[src/rtl/cpu_isa_pkg.sv]
// ISA constants, fetch FSM state encoding and the 2-byte opcode predicate.
`timescale 1ns/1ps
package cpu_isa_pkg;

    localparam logic [3:0] OPC_LOAD  = 4'b1001;
    localparam logic [3:0] OPC_STORE = 4'b1101;
    localparam logic [3:0] OPC_ADD   = 4'b0001;
    localparam logic [7:0] INSTR_HLT = 8'hFF;

    // ST_STEP_WAIT is only reachable when single-step gating is compiled in.
    typedef enum logic [2:0] {
        ST_IDLE,
        ST_FETCH_OP,
        ST_FETCH_IMM,
        ST_ISSUE,
        ST_HALT,
        ST_STEP_WAIT
    } fetch_state_t;

    function automatic logic is_two_byte(input logic [3:0] opcode);
        return (opcode == OPC_LOAD) || (opcode == OPC_STORE);
    endfunction

endpackage

[src/rtl/instr_field_split.sv]
// Instruction byte decoder: splits a byte into opcode/rd/rs and flags HLT and 2-byte forms.
// Latency: combinational. Backpressure: none.
`timescale 1ns/1ps
module instr_field_split
    import cpu_isa_pkg::*;
(
    input  logic [7:0] instr,
    output logic [3:0] opcode,
    output logic [1:0] rd,
    output logic [1:0] rs,
    output logic       is_hlt,
    output logic       two_byte
);

    assign opcode   = instr[7:4];
    assign rd       = instr[3:2];
    assign rs       = instr[1:0];
    assign is_hlt   = (instr == INSTR_HLT);
    // HLT's opcode nibble is not a 2-byte form, but gate it anyway so HLT always wins.
    assign two_byte = !is_hlt && is_two_byte(instr[7:4]);

endmodule

[src/rtl/fetch_sequencer.sv]
// Instruction fetch/issue sequencer: owns the PC, assembles 1/2-byte instructions, stops on HLT; FETCH_SINGLE_STEP_EN adds a step gate.
// Latency: issue_valid 2 cycles after run for a 1-byte instruction, 3 for a 2-byte one.
// Backpressure: issue fields held while issue_valid && !issue_ready; a redirect drops the pending issue.
`timescale 1ns/1ps
module fetch_sequencer
    import cpu_isa_pkg::*;
#(
    parameter int                ADDR_W   = 8,
    parameter int                DATA_W   = 8,
    parameter logic [ADDR_W-1:0] RESET_PC = '0
) (
    input  logic              clk,
    input  logic              rst,
    input  logic              run,
`ifdef FETCH_SINGLE_STEP_EN
    input  logic              step,
`endif
    output logic [ADDR_W-1:0] imem_addr,
    input  logic [DATA_W-1:0] imem_data,
    output logic              issue_valid,
    input  logic              issue_ready,
    output logic [3:0]        issue_opcode,
    output logic [1:0]        issue_rd,
    output logic [1:0]        issue_rs,
    output logic [DATA_W-1:0] issue_imm,
    input  logic              redir_valid,
    input  logic [ADDR_W-1:0] redir_addr,
    output logic              halted,
    output logic [ADDR_W-1:0] pc
);

    fetch_state_t      state_q, state_d;
    logic [ADDR_W-1:0] pc_q, pc_d;
    logic [3:0]        op_q, op_d;
    logic [1:0]        rd_q, rd_d;
    logic [1:0]        rs_q, rs_d;
    logic [DATA_W-1:0] imm_q, imm_d;
    logic              halted_q, halted_d;
    logic              step_ok;

    logic [3:0]        dec_opcode;
    logic [1:0]        dec_rd;
    logic [1:0]        dec_rs;
    logic              dec_hlt;
    logic              dec_two;

`ifdef FETCH_SINGLE_STEP_EN
    assign step_ok = step;
`else
    assign step_ok = 1'b1;
`endif

    instr_field_split u_split (
        .instr    (imem_data[7:0]),
        .opcode   (dec_opcode),
        .rd       (dec_rd),
        .rs       (dec_rs),
        .is_hlt   (dec_hlt),
        .two_byte (dec_two)
    );

    always_comb begin
        state_d  = state_q;
        pc_d     = pc_q;
        op_d     = op_q;
        rd_d     = rd_q;
        rs_d     = rs_q;
        imm_d    = imm_q;
        halted_d = halted_q;

        case (state_q)
            ST_IDLE: begin
                if (run) begin
                    state_d = step_ok ? ST_FETCH_OP : ST_STEP_WAIT;
                end
            end
            ST_STEP_WAIT: begin
                if (redir_valid) begin
                    pc_d = redir_addr;
                end
                if (step_ok) begin
                    state_d = ST_FETCH_OP;
                end
            end
            ST_FETCH_OP: begin
                if (redir_valid) begin
                    pc_d    = redir_addr;
                    state_d = ST_FETCH_OP;
                end else begin
                    op_d = dec_opcode;
                    rd_d = dec_rd;
                    rs_d = dec_rs;
                    pc_d = pc_q + ADDR_W'(1);
                    if (dec_hlt) begin
                        halted_d = 1'b1;
                        state_d  = ST_HALT;
                    end else if (dec_two) begin
                        state_d = ST_FETCH_IMM;
                    end else begin
                        imm_d   = '0;
                        state_d = ST_ISSUE;
                    end
                end
            end
            ST_FETCH_IMM: begin
                if (redir_valid) begin
                    pc_d    = redir_addr;
                    state_d = ST_FETCH_OP;
                end else begin
                    imm_d   = imem_data;
                    pc_d    = pc_q + ADDR_W'(1);
                    state_d = ST_ISSUE;
                end
            end
            ST_ISSUE: begin
                // A redirect coinciding with accept still counts the accept; the redirect wins the PC.
                if (redir_valid) begin
                    pc_d    = redir_addr;
                    state_d = ST_FETCH_OP;
                end else if (issue_ready) begin
                    state_d = step_ok ? ST_FETCH_OP : ST_STEP_WAIT;
                end
            end
            ST_HALT: begin
                state_d = ST_HALT;
            end
            default: begin
                state_d = ST_IDLE;
            end
        endcase
    end

    always_ff @(posedge clk or posedge rst) begin
        if (rst) begin
            state_q  <= ST_IDLE;
            pc_q     <= RESET_PC;
            op_q     <= '0;
            rd_q     <= '0;
            rs_q     <= '0;
            imm_q    <= '0;
            halted_q <= 1'b0;
        end else begin
            state_q  <= state_d;
            pc_q     <= pc_d;
            op_q     <= op_d;
            rd_q     <= rd_d;
            rs_q     <= rs_d;
            imm_q    <= imm_d;
            halted_q <= halted_d;
        end
    end

    assign issue_valid  = (state_q == ST_ISSUE);
    assign issue_opcode = op_q;
    assign issue_rd     = rd_q;
    assign issue_rs     = rs_q;
    assign issue_imm    = imm_q;
    assign imem_addr    = pc_q;
    assign pc           = pc_q;
    assign halted       = halted_q;

endmodule

[config.mk]
export PLATFORM = asap7
export DESIGN_NAME = fetch_sequencer
export DESIGN_NICKNAME = d
export VERILOG_FILES = /design/src/rtl/cpu_isa_pkg.sv /design/src/rtl/instr_field_split.sv /design/src/rtl/fetch_sequencer.sv
export SDC_FILE = /design/constraint.sdc
export NUM_CORES = 1
export LEC_CHECK = 0
export BUFFER_PORTS_ARGS = -buffer_cell BUFx4_ASAP7_75t_R
export CELL_PAD_IN_SITES_DETAIL_PLACEMENT = 2
export CELL_PAD_IN_SITES_GLOBAL_PLACEMENT = 2
export CORE_UTILIZATION = 30
export CORNER = BC
export DETAILED_ROUTE_END_ITERATION = 10
export GPL_ROUTABILITY_DRIVEN = 0
export GPL_TIMING_DRIVEN = 0
export HOLD_SLACK_MARGIN = 2.0
export PLACE_DENSITY = 0.77
export SYNTH_ARGS = -nofsm -noshare
export SYNTH_HDL_FRONTEND = slang
export SYNTH_SLANG_ARGS = --single-unit
[constraint.sdc]
# times in ps, capacitances in fF
create_clock -name clk -period 380 [get_ports clk]
set_clock_uncertainty 15 [all_clocks]
set_input_delay 38 -clock clk [delete_from_list [all_inputs] [get_ports clk]]
set_output_delay 38 -clock clk [all_outputs]
set_load 1 [all_outputs]
==> flow_summary_export.csv, run 1 <==
group,metric,value,unit
yosys,synth_xor_area_share,1.35,%
yosys,synth_comb_area_leader,"compound AO/OA/AOI/OAI gates",
min_path,worstHoldStart,"issue_ready",
sta,hold_viol,0,
min_path,worstHoldPathType,"input port to register",
sta,setup_violations,0,
drt,drc_errors,0,
grt,grt_max_degree,29,
cts,cts_tree,"done",
sta,clock.fmax,3.96,GHz
floorplanning,dieArea,123,µm²
floorplanning,coreArea,80.4,µm²
sta,rsz0062_at_grt,"false",
pwr,fin_total_pwr,0.654,mW
floorplanning,fp.dieW,11.1,µm
cts,cts_buffers,3,
grt,grt_overflow,0,
cts,clkTransAtPathRegs,33,ps
drt,route.m3.wl,311,µm
yosys,synth.distinct_cells,33,
sta,slew_violations,0,
critical_path,timing.rr.end,"issue_rs[0]",
grt,grt_pass1_wl,997,µm
critical_path,rr_startpoint,"state_q[1]",
yosys,synth-adder-area-share,0,%
sta,timing.final.crit_share,66.5,%
drt,drt_iter0_markers,43,
min_path,min_path_cells,3,
pwr,p_leak,17.9,nW
layout,final.fill_count,548,
drt,wl,623,µm
floorplanning,start_util,30.8,%
sta,whs,5.30,ps
place,place_area,33.4,µm²
drt,wl_per_cell,1.82,µm
floorplanning,rows,33,
yosys,ys.warnings.count,1,
sta,post-route-min-period,253,ps
drt,vias_per_cell,5.88,
layout,area_growth,38.0,%
yosys,synth_compound_area_share,24.8,%
floorplanning,ios,55,
layout,instances_no_fill,343,
critical_path,worstPathArrival,200,ps
cts,insertion_delay,39,ps
cts,htree_levels,1,
cts,ctsResizeCount,0,
layout,drive_above_1_share,41.5,%
drt,dr.pass1.iters,3,
cts,clk_path_buf_depth,2,
pwr,p_int,0.410,mW
yosys,ys_seq_area_share,42.8,%
pwr,irDropWorstVdd,2990,µV
layout,stdcell_area,34.2,µm²
yosys,synth-simple-area-share,18.0,%
sta,fin_ws,127,ps
critical_path,r2r_slack,163,ps
yosys,syn_area_per_cell,0.134,µm²
grt,grt_pass1_vias,2032,
place,port_buffers,54,
place,dp_slack,168,ps
critical_path,end_kind,"output pin",
status,outcome,"complete, no violations",
pwr,power_frac_seq,30.7,%
layout,utilization,42.6,%
critical_path,required,327,ps
sta,worstMarginPinSlew,176,ps
drt,wl_m4,40,µm
pwr,switchingPower,0.244,mW
place,dp_cells,332,
critical_path,rr_worst_depth,6,
place,dp_hpwl,485,µm
floorplanning,die_y,11.1,µm
pwr,switching_share,37.3,%
yosys,synth_seq_cells,28,
yosys,syn-instance-count,185,
pwr,p_clk_share,6.7,%
grt,track_usage,6.23,%
drt,detailroute.via_count,2017,
cts,cts.sinks,28,
layout,diodes,0,
drt,drtAntennaViolNets,0,
flow_run,maxCapViolations,0,
sta,tns,0,ps
sta,timing.slew.headroom,44.9,%
pwr,p_comb_share,62.6,%
cts,cts_root_buf,"BUFx2",
drt,m2_length,257,µm
critical_path,crit_type,"register to output pin",
pwr,power_density,19100,nW/µm²
layout,fin_nets,300,
min_path,hold-path-endpoint,"state_q[1]",
yosys,synthesis.area,24.8,µm²
critical_path,cp_max_fo,10,
critical_path,cp-start-kind,"register",
==> power by group through the flow <==
stage | Sequential (mW) | Combinational, mW | Clock (mW)
finish | 0.201 | 0.409 | 0.0442
CTS | 0.201 | 0.413 | 0.0449
floorplan | 0.199 | 0.275 | 0
detailed placement | 0.204 | 0.412 | 0
global route | 0.205 | 0.430 | 0.0478
global placement | 0.204 | 0.407 | 0
==> what timing repair did <==
item                                   CTS  global route
endpoints found under the hold margin    2             6
hold buffers                             2             6
setup buffers                            0             0
==> sequential cells by signal, indices dropped and copies added (netlist names) <==
name	flops
halted	1
issue_rs	2
issue_imm	8
imem_addr	8
state_q	3
issue_rd	2
issue_opcode	4
==> worst max path at each step <==
stage,startpoint,endpoint
3_5_place_dp,state_q[1],issue_rs[0]
5_1_grt,state_q[1],issue_valid
3_3_place_gp,state_q[1],issue_rs[0]
6_report,state_q[1],issue_valid
4_1_cts,state_q[1],issue_valid
2_1_floorplan,state_q[1],issue_rs[0]
==> worst max-delay path: stages, from the launching register on <==
cell	delay (ps)
DFFASRHQNx1	66
INVx1	25
BUFx2	28
AND3x1	23
BUFx4	19
==> synth_stat cells <==
master / number / area (µm²)
AND2x2: 3 / 0.262
AND3x1: 1 / 0.0875
AND3x4: 1 / 0.204
AND4x1: 15 / 1.53
AO21x1: 13 / 1.14
AO21x2: 1 / 0.102
AO221x1: 2 / 0.292
AO22x1: 5 / 0.656
AO32x1: 3 / 0.350
AOI21x1: 1 / 0.117
AOI221x1: 1 / 0.204
AOI22x1: 1 / 0.146
BUFx12f: 1 / 0.262
BUFx2: 12 / 0.875
BUFx3: 3 / 0.262
BUFx6f: 1 / 0.146
DFFASRHQNx1: 28 / 10.6
INVx1: 36 / 1.57
INVx3: 1 / 0.0729
NAND2x1: 10 / 0.875
OA211x2: 8 / 0.933
OA21x2: 13 / 1.33
OA22x2: 1 / 0.146
OAI21x1: 5 / 0.583
OAI22x1: 1 / 0.146
OR2x2: 3 / 0.262
OR3x1: 4 / 0.350
OR3x2: 1 / 0.102
OR4x1: 3 / 0.306
OR5x1: 4 / 0.467
TIEHIx1: 1 / 0.0437
XNOR2x2: 1 / 0.160
XOR2x1: 1 / 0.175
==> layer usage <==
| metal | GRT usage (%) | vias to the layer above | part of all wire [%] |
|---|---|---|---|
| M1 | - | 793 | - |
| M6 | 0 | 0 | 0 |
| M4 | 2.33 | 24 | 6.4 |
| M3 | 13.4 | 72 | 50 |
| M2 | 13.0 | 1128 | 41 |
| M5 | 1.40 | 0 | 2.4 |
| M7 | 0 | - | 0 |
==> cell usage in the layout (no fill, tap or decap), drive strengths merged <==
cell type / Yosys / final
AND4: 15 / 15
OA22: 1 / 1
AOI22: 1 / 1
DFFASRHQN: 28 / 28
OA21: 13 / 13
OR3: 5 / 5
XNOR2: 1 / 1
AO21: 14 / 14
NAND2: 10 / 10
AND2: 3 / 3
AO221: 2 / 2
OR2: 3 / 3
AOI221: 1 / 1
BUF: 17 / 82
XOR2: 1 / 1
AND3: 2 / 2
AO22: 5 / 5
AOI21: 1 / 1
INV: 37 / 37
OR4: 3 / 3
OR5: 4 / 4
OAI22: 1 / 1
OA211: 8 / 8
TIEHI: 1 / 28
AO32: 3 / 3
OAI21: 5 / 5
==> cell families after synthesis <==
group,Yosys count
and+or+nand+nor,45
other,1
buffers and inverters,54
xor gates and xnor gates,2
DFF,28
AOI/OAI and AO/OA,55
==> cell type report <==
class	count	area [µm²]	share of cell area, %
Sequential cell	28	10.6	31.0
Tie cell	28	1.22	3.58
Buffer	17	1.55	4.52
Inverter	37	1.65	4.82
Tap cell	66	1.92	5.63
Multi-Input combinational cell	102	10.9	31.9
Clock buffer	3	0.219	0.640
Timing Repair Buffer	62	6.09	17.8
(Power assumes the default switching activity.)
==> run 2, diff against run 1 <==
- clock period: 380 -> 240 ps (I/O delays scaled with it)
==> run 2 against run 1 <==
Effect of this change: final cell count rose by 5.5%; critical path type unchanged; combinational power rose by 63%; sequential power rose by 56%; critical path depth did not move; cell area rose by 4.1%; routed wire length rose by 4.8%; global-route usage rose by 0.46 points; register-to-register slack got worse by 130 ps.
==> flow_summary_export.csv, run 2 (same netlist as run 1, synthesis figures left out) <==
group,metric,value,unit
floorplanning,coreArea,80.4,µm²
pwr,power_frac_seq,29.8,%
drt,wl,653,µm
critical_path,end_kind,"output pin",
place,dp_slack,27.8,ps
floorplanning,die_y,11.1,µm
sta,timing.slew.headroom,44.9,%
layout,final_common_cell,"BUFx4",
drt,wl_per_cell,1.80,µm
layout,fin_nets,319,
cts,cts_buffers,3,
grt,grt_pass1_vias,2175,
critical_path,cp_max_fo,10,
critical_path,crit_type,"register to output pin",
drt,drt_iter0_markers,57,
drt,drc_errors,0,
critical_path,path_cells,"INVx1, BUFx2, AND3x1, BUFx4",
pwr,p_int,0.658,mW
pwr,p_leak,18.7,nW
pwr,fin_total_pwr,1.05,mW
sta,slew_violations,0,
pwr,power_density,29500,nW/µm²
layout,drive_above_1_share,45.3,%
cts,insertion_delay,39,ps
min_path,worstHoldPathType,"input port to register",
cts,htree_levels,1,
cts,ctsResizeCount,0,
sta,tns,0,ps
grt,grt_max_degree,29,
pwr,switching_share,37.3,%
drt,drtAntennaViolNets,0,
grt,grt_pass1_wl,1.07,mm
layout,diodes,0,
sta,whs,8.68,ps
cts,clk_path_buf_depth,2,
drt,dr.pass1.iters,3,
layout,final.fill_count,562,
cts,cts_tree,"done",
floorplanning,rows,33,
critical_path,r2r_slack,33,ps
cts,cts_root_buf,"BUFx2",
layout,layout_common_cells,"BUFx4 (54), BUFx2 (41), INVx1 (36)",
sta,rsz0062_at_grt,"false",
status,outcome,"complete, no violations",
critical_path,crit_path_top_delay_cell,"DFFASRHQNx1",
cts,cts.sinks,28,
critical_path,worstPathArrival,176,ps
sta,fin_ws,25.3,ps
pwr,p_comb_share,63.5,%
critical_path,required,201,ps
sta,setup_violations,0,
pwr,irDropWorstVdd,5260,µV
sta,hold_viol,0,
floorplanning,fp.dieW,11.1,µm
sta,worstMarginPinSlew,176,ps
floorplanning,dieArea,123,µm²
place,dp_hpwl,485,µm
pwr,switchingPower,0.392,mW
floorplanning,ios,55,
floorplanning,start_util,30.8,%
pwr,p_clk_share,6.7,%
place,port_buffers,54,
layout,area_growth,43.7,%
critical_path,cp-start-kind,"register",
drt,vias_per_cell,5.87,
sta,timing.final.crit_share,89.5,%
layout,utilization,44.3,%
grt,grt_overflow,0,
cts,clkTransAtPathRegs,35,ps
drt,detailroute.via_count,2125,
sta,post-route-min-period,215,ps
grt,track_usage,6.70,%
flow_run,maxCapViolations,0,
critical_path,cpPeakStageDelay,49,ps
sta,clock.fmax,4.66,GHz
[run 2: cell count changes in the layout (fill, tap and decap cells not counted), sizes merged]
cell  change
BUF      +19
[run 2: repair_timing]
item                       4_1_cts  5_1_grt
hold buffers                    25        1
hold endpoints to repair        17        1
setup buffers                    1        0
setup endpoints to repair        1        0
[run 2: through the flow]
step | instances | cell area, µm²
2_1_floorplan | 212 | 26.0
3_3_place_gp | 332 | 33.4
3_5_place_dp | 332 | 33.4
4_1_cts | 361 | 35.5
5_1_grt | 362 | 35.6
6_report | 362 | 35.6
[run 2: final cells by class]
type	count	area (µm²)	area share, %
multi-input combinational	102	10.9	30.7
inverter	37	1.65	4.63
buffer	17	1.55	4.34
tie	28	1.22	3.44
clock buffer	3	0.219	0.615
timing repair buffer	81	7.49	21.1
tap	66	1.92	5.41
sequential	28	10.6	29.8
[run 2: layer usage]
layer | vias up | global-route usage, % | routed length, µm
M3 | 81 | 14.8 | 335
M4 | 24 | 2.14 | 42
M1 | 831 | - | -
M5 | 0 | 1.40 | 14
M2 | 1189 | 14.0 | 260
M7 | - | 0 | 0
M6 | 0 | 0 | 0
[run 2: worst paths after layout]
path / end / start / cells past startpoint
worst max-delay path: issue_valid / state_q[1] / 4
worst min-delay path: imem_addr[6] / redir_addr[6] / 4
worst max register to register: issue_rs[0] / state_q[2] / 7
worst min register to register: imem_addr[4] / imem_addr[4] / 1
max in group asynchronous: issue_opcode[3] / rst / 2
min in group asynchronous: imem_addr[6] / rst / 2
[run 2: worst max-delay path, delay by kind of cell (launching register included)]
family,cells,cell delay [ps]
buf+inv,3,64
flops,1,49
simple gates,1,23
[run 2: power groups by stage]
stage | Sequential (mW) | Clock [mW] | Combinational [mW]
2_1_floorplan | 0.315 | 0 | 0.435
3_3_place_gp | 0.324 | 0 | 0.644
3_5_place_dp | 0.324 | 0 | 0.652
4_1_cts | 0.313 | 0.0710 | 0.673
5_1_grt | 0.318 | 0.0757 | 0.700
6_report | 0.313 | 0.0708 | 0.666
